### config.mk
export PLATFORM = asap7
export DESIGN_NAME = mem_access_ctrl
export DESIGN_NICKNAME = d
export VERILOG_FILES = /design/src/rtl/mem_access_ctrl.sv
export SDC_FILE = /design/constraint.sdc
export NUM_CORES = 1
export LEC_CHECK = 0
export ABC_CLOCK_PERIOD_IN_PS = 190
export BUFFER_PORTS_ARGS = -buffer_cell BUFx2_ASAP7_75t_R
export CELL_PAD_IN_SITES_DETAIL_PLACEMENT = 0
export CELL_PAD_IN_SITES_GLOBAL_PLACEMENT = 1
export CORE_UTILIZATION = 43
export CORNER = BC
export CTS_BUF_LIST = BUFx4_ASAP7_75t_R
export DETAILED_ROUTE_END_ITERATION = 6
export PLACE_DENSITY = 0.82
export SLEW_MARGIN = 20
export SYNTH_ARGS = -nofsm -noshare
export SYNTH_HDL_FRONTEND = slang
export SYNTH_SLANG_ARGS = --single-unit
export TNS_END_PERCENT = 1
### constraint.sdc
# times in ps, capacitances in fF
create_clock -name clk -period 190 [get_ports clk]
set_input_delay 38 -clock clk [delete_from_list [all_inputs] [get_ports clk]]
set_output_delay 38 -clock clk [all_outputs]
set_load 2 [all_outputs]
### src/rtl/mem_access_ctrl.sv
// MEM-stage data-memory access controller: launches one request per load/store, stalls the pipe
// until mem_ack, then updates MEM/WB. Optional build macro MEM_TIMEOUT_EN adds a 16-cycle REQ timeout.
module mem_access_ctrl (
  input  logic        clk,
  input  logic        rst_n,
  input  logic [2:0]  ctrl_in,
  input  logic [4:0]  rd_addr_in,
  input  logic [31:0] alu_in,
  input  logic [31:0] rt_data_in,
  output logic        mem_req,
  output logic        mem_we,
  output logic [31:0] mem_addr,
  output logic [31:0] mem_wdata,
  input  logic        mem_ack,
  input  logic [31:0] mem_rdata,
  output logic        stall,
  output logic        wb_reg_w,
  output logic        wb_mem_to_reg,
  output logic [4:0]  wb_rd_addr,
  output logic [31:0] wb_alu,
  output logic [31:0] wb_mem_data,
  output logic        timeout_err
);

  typedef enum logic [1:0] {IDLE, REQ, DONE} state_t;

  state_t      r_state, w_next;
  logic [31:0] r_buf;
  logic        w_memop;
  logic        w_timeout;

  assign w_memop = ctrl_in[1] | ctrl_in[0];

`ifdef MEM_TIMEOUT_EN
  logic [3:0] r_tcnt;
  logic       r_terr;

  // r_tcnt==15 with no ack means this is the 16th REQ cycle without completion
  assign w_timeout   = (r_state == REQ) && !mem_ack && (r_tcnt == 4'hF);
  assign timeout_err = r_terr;

  always_ff @(posedge clk or negedge rst_n) begin
    if (!rst_n) begin
      r_tcnt <= '0;
      r_terr <= 1'b0;
    end else begin
      if (r_state == IDLE && w_memop)
        r_tcnt <= '0;
      else if (r_state == REQ && !mem_ack)
        r_tcnt <= r_tcnt + 4'd1;
      if (w_timeout)
        r_terr <= 1'b1;
    end
  end
`else
  assign w_timeout   = 1'b0;
  assign timeout_err = 1'b0;
`endif

  always_ff @(posedge clk or negedge rst_n) begin
    if (!rst_n) r_state <= IDLE;
    else        r_state <= w_next;
  end

  always_comb begin
    w_next = r_state;
    stall  = 1'b0;
    case (r_state)
      IDLE: begin
        if (w_memop) begin
          stall  = 1'b1;
          w_next = REQ;
        end
      end
      REQ: begin
        stall = 1'b1;
        if (mem_ack || w_timeout) w_next = DONE;
      end
      DONE:    w_next = IDLE;
      default: w_next = IDLE;
    endcase
  end

  always_ff @(posedge clk or negedge rst_n) begin
    if (!rst_n) begin
      mem_req       <= 1'b0;
      mem_we        <= 1'b0;
      mem_addr      <= '0;
      mem_wdata     <= '0;
      r_buf         <= '0;
      wb_reg_w      <= 1'b0;
      wb_mem_to_reg <= 1'b0;
      wb_rd_addr    <= '0;
      wb_alu        <= '0;
      wb_mem_data   <= '0;
    end else begin
      case (r_state)
        IDLE: begin
          if (w_memop) begin
            // Mem_w wins when both bits are set, so the op is a write
            mem_req       <= 1'b1;
            mem_we        <= ctrl_in[1];
            mem_addr      <= {alu_in[31:2], 2'b00};
            mem_wdata     <= rt_data_in;
            wb_reg_w      <= 1'b0;
            wb_mem_to_reg <= 1'b0;
          end else begin
            wb_reg_w      <= ctrl_in[2];
            wb_mem_to_reg <= 1'b0;
            wb_rd_addr    <= rd_addr_in;
            wb_alu        <= alu_in;
          end
        end
        REQ: begin
          wb_reg_w      <= 1'b0;
          wb_mem_to_reg <= 1'b0;
          if (mem_ack) begin
            mem_req <= 1'b0;
            if (!mem_we) r_buf <= mem_rdata;
          end else if (w_timeout) begin
            mem_req <= 1'b0;
            r_buf   <= 32'hDEADBEEF;
          end
        end
        DONE: begin
          // ctrl_in still shows the stalled memory op; it retires here without relaunching
          wb_reg_w      <= ctrl_in[2];
          wb_mem_to_reg <= ctrl_in[0] & ~ctrl_in[1];
          wb_rd_addr    <= rd_addr_in;
          wb_alu        <= alu_in;
          wb_mem_data   <= r_buf;
        end
        default: ;
      endcase
    end
  end

endmodule

Yosys cells after proc, flatten, opt, wreduce, memory -nomap -nowiden --
Index checks and enable logic that the tools add are counted.
Word-level totals: bits in registers 169, latch bits 0, memory bits (writable) 0, ROM bits 0, output and inout bits 139, word-level logic and storage cells 48, memories kept 0
Cells by class: add/subtract/negate cells 0, $mul 0, divide/modulo/power cells 0, $lt $le $gt $ge 0, equality and inequality tests 5, shift-type cells 0, muxes and demuxes 17, bitwise operators 4, reductions and logical operators 11
Operators by type and width (count):
- $mux W32 | 3
- $pmux W32 S2 | 1
- $pmux W5 S2 | 1
- $ne A2 B2 Y1 const B | 3
- $pmux W1 S2 | 3
- $reduce_and A2 Y1 | 3
- $reduce_and A3 Y1 | 2
- $reduce_bool A2 Y1 | 3
- $mux W5 | 1
- $mux W1 | 4
- $mux W2 | 2
- $pmux W2 S2 | 1
- $pmux W1 S3 | 1
- $reduce_bool A3 Y1 | 1
- $eq A2 B1 Y1 const B | 1
- $eq A2 B2 Y1 const B | 1
- $logic_not A2 Y1 | 1
- $not A1 Y1 | 2
- $reduce_or A2 Y1 | 1
- $and A1 B1 Y1 | 1
- $or A1 B1 Y1 | 1

Logic depth before layout (Yosys ltp) --
Gate-level depths: netlist of the first run.
depth in word-level cells 3, mapped depth 6, depth with buffers taken out 3

Least setup slack after synthesis of the first run --
No wires, ideal clock.
path kind register to register, from reg r_state[0], to reg mem_addr[10], arrival time 143.1 ps, required time 175.3 ps, path slack 32.2 ps, cell stages (with the launch flop) 7, clock period less this slack 157.8 ps, cells stage by stage DFFASRHQNx1 BUFx3 OA211x2 BUFx6f BUFx3 NOR2x1 AO21x1
Between the ends: word-level cells in the longest chain between the ends 2
Ends and longest elaborated chain:
- start: declaration | RTL line 27 | state_t r_state, w_next;
- start signal: assignment | RTL line 62 | else r_state <= w_next;
- $logic_not A2 Y1 | RTL line 97 | case (r_state)
- $reduce_and A2 Y1 (no line)
- end signal: assignment | RTL line 103 | mem_addr <= {alu_in[31:2], 2'b00};
- end: declaration | RTL line 12 | output logic [31:0] mem_addr,
Every way passes these cells. A chain may end at the register's enable or synchronous reset.

Worst setup path in the final report of the first run --
from reg r_state[0], to out stall
Between the ends: word-level cells in the longest chain between the ends 2, elaborated cells between the ends (all ways) 3, those cells by class eq/ne (1); mux (1); reduce/logical (1)
Ends and longest elaborated chain:
- $eq A2 B1 Y1 or $logic_not A2 Y1 (tied branches) | RTL line 68 | case (r_state)
- $pmux W1 S2 (*) | RTL line 68
- end: declaration | RTL line 16 | output logic stall,
Every way passes the cells marked *; elsewhere a longest branch is shown, timed or not.

==> out/metrics.cfg, run 1 <==
[synthesis]
synth_seq_area_share = 0.588
synth.most_common_cell = INVx1
ys_warn_count = 1
syn_inst = 742
synth_commonest_cells = INVx1, DFFASRHQNx1, AO21x1, NOR2x1, AOI21x1
syn_area_per_cell_um2 = 0.147
synthesis.area_um2 = 109
ys_ff_latch = 169
ys.flop_type = DFFASRHQNx1
synth_top_cell_by_area = DFFASRHQNx1
ys_types = 22
netlist_top_cells_area = DFFASRHQNx1, AO21x1, INVx1
yosysTopAreaCellShare = 0.588
synthArstFlopShare = 1.00

[power]
p_int_w = 0.00403
clockPowerShare = 0.127
p_seq_frac = 0.406
p_comb_frac = 0.468
ir_drop_v = 0.0153
power.density_mw_per_mm2 = 42900
swShare = 0.380
power.leakage_nw = 63.0
p_switching_w = 0.00247

[global_route]
grt_pass1_vias = 7933
grt_overflow = 0
grt_pass1_wl_mm = 4.07
grt_start_max_net_pins = 58
track_usage = 0.0984

[clocking]
cts_buffer_depth = 2
clock_latency_ps = 57
ctsHtreeMaxLevel = 4
cts_num_sinks = 169
clockRootBuffer = BUFx4
cts-buffers-inserted = 17
cts_tree = built
clkSlewWorstSetupHoldPaths_ps = 21

[timing]
slew_headroom = 0.672
hold-worst-slack_ps = 3.82
fin_crit_sh = 1.05
fin_worst_skew_ps = 4.10
setup_viol = 16
tightest_slew_ps = 105
fin_tns_setup_ps = -60.4
fmax_mhz = 5020
final-hold-violation-count = 0
period_needed_ps = 199
setup_slack_ps = -9.06
rsz0062_at_grt = yes
slew_viol_final = 0

[drt]
wl_m4_um = 294
viasPerCell = 6.02
totalWireLength_mm = 2.62
drt-m2-wl_um = 913
num_vias = 8563
post_drt_wl_per_cell_um = 1.84
firstDrtPassIters = 4
wl_m3_mm = 1.29
drc = 0
postRouteAntennaNets = 0
drt_iter0_markers = 215

[hold_path]
hp-class = input port to flop

[placed_design]
place.gp.congestion = 0.552
hpwlAfterDp_mm = 1.81
placed_cells = 1244
port_buffers = 242
dpl_cell_area_um2 = 136

[worst_setup_path]
path_cells = BUFx10 -> NAND2x2 -> AND2x4 -> BUFx6f
cp-start-kind = flop
crit_required_ps = 152
cp-end-kind = output port
path_max_fanout = 2
worst_path_max_delay_cell = DFFASRHQNx1
slowest_delay_ps = 48
arrival_ps = 161
crit_type = flop to output port

[layout]
num_antenna_cells = 0
areaGrowthSynthToFinish_pct = 39.0
layout.cells.non_filler = 1423
utilization = 0.609
fill_cells = 1317
fin_nets = 1401
drive_above_1_share = 0.376
stdcell_area_um2 = 151

[die]
start_util = 0.438
die_w_um = 17.9
core.rowCount = 58
io_pins = 246
design.core.area_um2 = 249
dieHeight_um = 17.9
dieArea_um2 = 321

[run_status]
status = finished with violations
failed_checks = negative setup slack

[run]
cap_viol_max_count = 0

## critical path: cells and delay by family (launching register included)
family                 cells  cell delay [ps]
buffers and inverters      2               32
flip-flops                 1               48
AND/OR/NAND/NOR            2               23
## routing by layer
layer  GRT usage  vias up  part of all wire
M1             -     3258                 -
M2         0.220     4570              0.35
M3         0.198      580              0.49
M4        0.0376      153              0.11
M5        0.0300        2             0.047
M6             0        0                 0
M7             0        -                 0
## per-stage QoR
step                      setup slack (ps)  total power (W)
final                                -9.06          0.00650
after global routing                 -16.1          0.00674
after CTS                            -10.9          0.00650
after detailed placement              11.1          0.00562
after global placement                12.3          0.00559
after floorplan                       32.2          0.00474
## power by group through the flow
stage | Clock [W] | Sequential (W) | Combinational, W
floorplan | 0 | 0.00264 | 0.00210
detailed placement | 0 | 0.00268 | 0.00294
global route | 0.000873 | 0.00267 | 0.00319
CTS | 0.000835 | 0.00264 | 0.00303
finish | 0.000823 | 0.00264 | 0.00304
global placement | 0 | 0.00267 | 0.00292
## placed cells by master (no fill, tap or decap), types with 5 or more instances in the layout
cell / n
TIEHIx1: 169
OA21x2: 33
BUFx6f: 12
INVx1: 170
DFFASRHQNx1: 169
BUFx2: 383
NOR2x1: 63
AND4x1: 32
BUFx3: 16
AO21x1: 165
INVx5: 5
AOI21x1: 37
BUFx4: 19
## cell type report
class / count / area [um2] / share of cell area
repair buffers: 415 / 31.9 / 0.211
clock buffers: 18 / 1.84 / 0.0121
inverters: 172 / 7.55 / 0.0499
well taps: 116 / 3.38 / 0.0223
multi-input cells: 347 / 32.7 / 0.216
flip-flops and latches: 169 / 64.1 / 0.423
clock inverters: 14 / 2.43 / 0.0161
tie cells: 172 / 7.52 / 0.0497
## cell families (layout without fill, tap and decap cells)
family	Yosys count	after routing	synth area share
AO/OA/AOI/OAI	241	241	0.209
buffers and inverters	224	619	0.113
flip-flops	169	169	0.588
other	2	172	0.000803
AND/OR/NAND/NOR	106	106	0.0895
## final timing paths
kind	cells past startpoint	slack, ps	from	endpoint
setup / recovery	4	-9	r_state[0]$_DFFE_PN0P_	stall
hold / removal	3	4	alu_in[26]	mem_addr[26]$_DFFE_PN0P_
setup reg to reg	5	-7	r_state[1]$_DFFE_PN0P_	mem_wdata[14]$_DFFE_PN0P_
hold reg to reg	1	42	mem_req$_DFFE_PN0P_	mem_req$_DFFE_PN0P_
max in group asynchronous	3	125	rst_n	mem_wdata[17]$_DFFE_PN0P_
min in group asynchronous	2	4	rst_n	mem_addr[5]$_DFFE_PN0P_
## repair_timing
action                                  4_1_cts  5_1_grt
resized for setup                             7        5
hold buffers                                116       27
gates cloned                                  1        0
setup buffers                                 3        0
hold endpoints to repair                    153       33
pin swaps                                     2        1
endpoints found under the setup margin        1       48
Power figures use the tool's default switching activity.
==> inputs of run 2 (changes only) <==
- ABC_AREA: default -> 1
- CORE_UTILIZATION: 43 -> 45
- PLACE_DENSITY: 0.82 -> 0.81
==> run 2 against run 1 <==
Net effect:
- the run still ends with negative setup slack unresolved
- count of clock-buffer cells in the layout is the same
- synthesized cell count grew 19%
- largest cell class unchanged
- routed wire length grew 11%
- cell area grew 16%
==> out/metrics.cfg, run 2 <==
[worst_setup_path]
cp-end-kind = flop
crit_type = flop to flop
path_max_fanout = 64
cp-start-kind = flop
arrival_ps = 269
crit_required_ps = 242

[synthesis]
syn_inst = 883
synth_simple_gate_area_frac = 0.196
ys.flop_type = DFFASRHQNx1
ys_ff_latch = 169
synthArstFlopShare = 1.00
yosysTopAreaCellShare = 0.469
yosys.area_share.xor_xnor = 0
synthAdderAreaFrac = 0
ys_warn_count = 1
ys_types = 26
synthesis.area_um2 = 137
synth_top_cell_by_area = DFFASRHQNx1
synth_seq_area_share = 0.469
synth_compound_area_frac = 0.192
netlist_top_cells_area = DFFASRHQNx1, OAI21x1, INVx1
syn_area_per_cell_um2 = 0.155
synth.most_common_cell = INVx1
synth_commonest_cells = INVx1, DFFASRHQNx1, OAI21x1, NAND2x1, NAND3x1
synth_comb_area_leader = simple AND/OR/NAND/NOR gates

[placed_design]
place.gp.congestion = 0.563
hpwlAfterDp_mm = 2.09
dp_slack_ps = 12.6
port_buffers = 242

[die]
die_w_um = 19.4
design.core.area_um2 = 300
core.rowCount = 64
dieHeight_um = 19.4
start_util = 0.454
dieArea_um2 = 377
io_pins = 246

[layout]
final_cell_mix = BUFx2, INVx1, DFFASRHQNx1, TIEHIx1, OAI21x1
fill_cells = 1579
fin_nets = 1542
areaGrowthSynthToFinish_pct = 29.0
num_antenna_cells = 0
utilization = 0.586
layout_commonest_cell = BUFx2
drive_above_1_share = 0.361

[clocking]
ctsHtreeMaxLevel = 4
cts_buffer_depth = 2
clock_latency_ps = 57
cts_num_sinks = 169
clkSlewWorstSetupHoldPaths_ps = 22
clockRootBuffer = BUFx4
cts-buffers-inserted = 17
cts_tree = built

[timing]
fin_worst_skew_ps = 4.50
setup_slack_ps = -27.0
hold-worst-slack_ps = 4.05
period_needed_ps = 217
slew_headroom = 0.512
fmax_mhz = 4610
setup_viol = 23
final-hold-violation-count = 0
fin_tns_setup_ps = -468
slew_viol_final = 0
tightest_slew_ps = 156
rsz0062_at_grt = yes
fin_crit_sh = 1.14

[global_route]
grt_pass1_wl_mm = 4.63
grt_overflow = 0
track_usage = 0.0953
grt_pass1_vias = 9017
grt_start_max_net_pins = 65

[power]
power.leakage_nw = 75.8
ir_drop_v = 0.0120
power_w = 0.00763
power.density_mw_per_mm2 = 43400

[drt]
viasPerCell = 6.03
postRouteAntennaNets = 0
drt_iter0_markers = 211
post_drt_wl_per_cell_um = 1.84
firstDrtPassIters = 4
num_vias = 9497
drc = 0
totalWireLength_mm = 2.90

[run]
cap_viol_max_count = 0

[run_status]
status = finished with violations
failed_checks = negative setup slack

[hold_path]
hp-class = input port to flop

-- run 2: cell types whose count changed after synthesis, sizes merged, moves of 4 or more --
cell / previous run / this run
AOI21: 37 / 33
NOR3: 0 / 32
INV: 172 / 236
OAI21: 2 / 167
AND4: 32 / 0
NAND3: 0 / 37
BUF: 52 / 60
AO21: 165 / 32
OA21: 33 / 0
AND2: 5 / 0
NAND2: 2 / 46
-- run 2: power breakdown --
group          total [W]  switching, W  internal, W
registers        0.00254      0.000255      0.00229
clock network   0.000790      0.000519     0.000271
logic            0.00430       0.00270      0.00160
-- run 2: logic make-up (layout without fill, tap and decap cells) --
| logic type | after synthesis | count (layout) |
|---|---|---|
| buf+inv | 296 | 691 |
| compound gates | 233 | 233 |
| simple gates | 183 | 183 |
| flops | 169 | 169 |
| other cells | 2 | 172 |
-- run 2: worst paths after layout --
kind                                        start                        end  slack, ps  depth (start not counted)
min                                    alu_in[19]   mem_addr[19]$_DFFE_PN0P_          4                          4
max reg2reg                r_state[1]$_DFFE_PN0P_  mem_wdata[24]$_DFFE_PN0P_        -27                          6
min reg2reg                   mem_req$_DFFE_PN0P_        mem_req$_DFFE_PN0P_         38                          1
min in group asynchronous                   rst_n       wb_reg_w$_DFFE_PN0P_          9                          3
max in group asynchronous                   rst_n     wb_alu[15]$_DFFE_PN0P_        140                          3
max                        r_state[1]$_DFFE_PN0P_  mem_wdata[24]$_DFFE_PN0P_        -27                          6
-- run 2: final cells by class --
type | count | area [um2] | area share
multi-input cells | 416 | 53.1 | 0.301
flip-flops and latches | 169 | 64.1 | 0.364
well taps | 128 | 3.73 | 0.0212
clock buffers | 18 | 1.84 | 0.0104
clock inverters | 14 | 1.40 | 0.00795
inverters | 236 | 10.5 | 0.0597
repair buffers | 423 | 33.9 | 0.193
tie cells | 172 | 7.52 | 0.0427
-- run 2: layer usage --
layer  routed length (um)  GRT usage  vias up
M5                    118     0.0286        0
M3                   1390      0.188      607
M4                    305     0.0373      130
M2                   1080      0.215     5188
M7                      0          0        -
M6                      0          0        0
M1                      -          -     3572
-- run 2: what timing repair did --
action	CTS	global route
gates resized for setup	4	4
endpoints found under the setup margin	1	33
endpoints found under the hold margin	149	1
setup buffers	5	0
hold buffers	139	1
pin swaps	1	0
-- run 2: critical path: stages, from the launching register on --
cell,delay (ps)
DFFASRHQNx1,48
BUFx3,18
BUFx3,17
NAND2x2,10
BUFx24,26
OAI21x1,32
OAI21x1,12
-- run 2: metrics by stage --
step	cells	instance area, um2
global placement	1399	162
finish	1576	176
global route	1576	176
floorplan	1053	144
detailed placement	1399	162
CTS	1575	176
==> inputs of run 3 (changes only) <==
- PLACE_DENSITY: 0.81 -> default
- PLACE_DENSITY_LB_ADDON: default -> 0.1
==> run 3 against run 2 <==
Net effect:
- the run still ends with negative setup slack unresolved
- worst setup slack gained 19 ps
- count of clock-buffer cells in the layout unchanged
- flip-flop and latch count stayed put
- first-iteration DRC count decreased by 35%
- critical path depth did not move
- sequential share of layout area up 0.20 points
- worst hold slack gained 0.62 ps
- sequential power about the same
- maximum frequency up 9.4%
==> out/metrics.cfg, run 3 (synthesized netlist as in run 2, its figures left out) <==
[placed_design]
place.gp.congestion = 0.549
port_buffers = 242
dpl_cell_area_um2 = 161
hpwlAfterDp_mm = 2.00
dp_slack_ps = 10.2

[worst_setup_path]
path_buf_inv = 3
crit_top_cell = BUFx3
slowest_delay_ps = 57
cp-start-kind = flop
cp-end-kind = flop
cp_top_family = buffers and inverters
path_cells = BUFx3 -> BUFx3 -> NAND2x2 -> BUFx10 -> NOR2x1 -> AO21x1
worst_path_max_delay_cell = DFFASRHQNx1
crit_required_ps = 242
arrival_ps = 251
r2r_cells = 6
worst-r2r-setup-slack_ps = -8
path_max_fanout = 42
crit_type = flop to flop
cp.depth = 6

[layout]
final_cell_mix = BUFx2, INVx1, DFFASRHQNx1, TIEHIx1, OAI21x1
stdcell_area_um2 = 175
areaGrowthSynthToFinish_pct = 28.2
drive_above_1_share = 0.360
utilization = 0.583
multiInputGateArea_um2 = 53.1
fill_cells = 1711
fin_nets = 1542
num_antenna_cells = 0
layout_commonest_cell = BUFx2
regArea_um2 = 64.1

[timing]
fin_crit_sh = 1.04
setup_slack_ps = -8.31
setup_viol = 13
fmax_mhz = 5040
hold-worst-slack_ps = 4.67
final-hold-violation-count = 0
fin_worst_skew_ps = 3.40
rsz0062_at_grt = yes
fin_tns_setup_ps = -64.1
period_needed_ps = 198
tightest_slew_ps = 124
slew_viol_final = 0
slew_headroom = 0.611

[global_route]
grt_pass1_vias = 8872
grt_overflow = 0
grt_pass1_wl_mm = 4.59
grt_start_max_net_pins = 65
track_usage = 0.0949

[run_status]
failed_checks = negative setup slack
status = finished with violations

[clocking]
clkSlewWorstSetupHoldPaths_ps = 21
cts-buffers-inserted = 17
clockRootBuffer = BUFx4
cts_tree = built
ctsHtreeMaxLevel = 4
cts_num_sinks = 169
cts_buffer_depth = 2
clock_latency_ps = 56

[power]
p_seq_frac = 0.338
clockPowerShare = 0.101
p_comb_frac = 0.561
power.leakage_nw = 74.8
swShare = 0.455
ir_drop_v = 0.0130
p_switching_w = 0.00343
p_int_w = 0.00411
power.density_mw_per_mm2 = 43000

[die]
core.rowCount = 64
die_w_um = 19.4
dieArea_um2 = 377
dieHeight_um = 19.4
io_pins = 246
design.core.area_um2 = 300
start_util = 0.454

[hold_path]
hp-class = input port to flop
worstHoldPathCells = 4

[drt]
drt_iter0_markers = 138
post_drt_wl_per_cell_um = 1.82
num_vias = 9281
viasPerCell = 5.89
postRouteAntennaNets = 0
firstDrtPassIters = 3
totalWireLength_mm = 2.86
drc = 0

[run]
cap_viol_max_count = 0

run 3: timing repair:
action | 4_1_cts | 5_1_grt
pin swaps | 1 | 2
cloned | 0 | 0
endpoints found under the hold margin | 153 | 0
resized for setup | 1 | 4
endpoints found under the setup margin | 1 | 42
setup buffers | 4 | 0
hold buffers | 142 | 0
run 3: metal layers:
layer / wire, um / track usage / share of wire / vias to the layer above
M1: - / - / - / 3570
M5: 123 / 0.0302 / 0.043 / 0
M2: 1100 / 0.219 / 0.38 / 5088
M6: 0 / 0 / 0 / 0
M7: 0 / 0 / 0 / -
M4: 284 / 0.0385 / 0.099 / 136
M3: 1350 / 0.180 / 0.47 / 487
run 3: path summary, 6_finish.rpt:
check / start / end
setup / recovery: r_state[0]$_DFFE_PN0P_ / wb_mem_data[3]$_DFFE_PN0P_
hold / removal: alu_in[20] / mem_addr[20]$_DFFE_PN0P_
setup reg to reg: r_state[0]$_DFFE_PN0P_ / wb_mem_data[3]$_DFFE_PN0P_
hold reg to reg: mem_req$_DFFE_PN0P_ / mem_req$_DFFE_PN0P_
max in group asynchronous: rst_n / wb_alu[0]$_DFFE_PN0P_
min in group asynchronous: rst_n / wb_alu[4]$_DFFE_PN0P_
run 3: power by group through the flow:
stage          combinational [W]  clock [W]  sequential (W)
2_1_floorplan            0.00348          0         0.00256
3_3_place_gp             0.00414          0         0.00260
3_5_place_dp             0.00416          0         0.00260
4_1_cts                  0.00426   0.000778         0.00255
5_1_grt                  0.00445   0.000810         0.00258
6_report                 0.00422   0.000762         0.00255
run 3: cell type report:
| type | instances | area share |
|---|---|---|
| tie cells | 172 | 0.0430 |
| multi-input cells | 416 | 0.303 |
| inverters | 236 | 0.0598 |
| flip-flops and latches | 169 | 0.366 |
| repair buffers | 423 | 0.191 |
| well taps | 128 | 0.0213 |
| clock inverters | 13 | 0.00591 |
| clock buffers | 18 | 0.0105 |
run 3: tightest hold or removal path: stages:
cell	delay (ps)
BUFx2	11
BUFx2	14
INVx1	7
OAI21x1	6
run 3: per-stage QoR:
stage / power, W / instances
6_report: 0.00753 / 1575
3_3_place_gp: 0.00673 / 1398
4_1_cts: 0.00759 / 1575
5_1_grt: 0.00784 / 1575
2_1_floorplan: 0.00604 / 1053
3_5_place_dp: 0.00676 / 1398
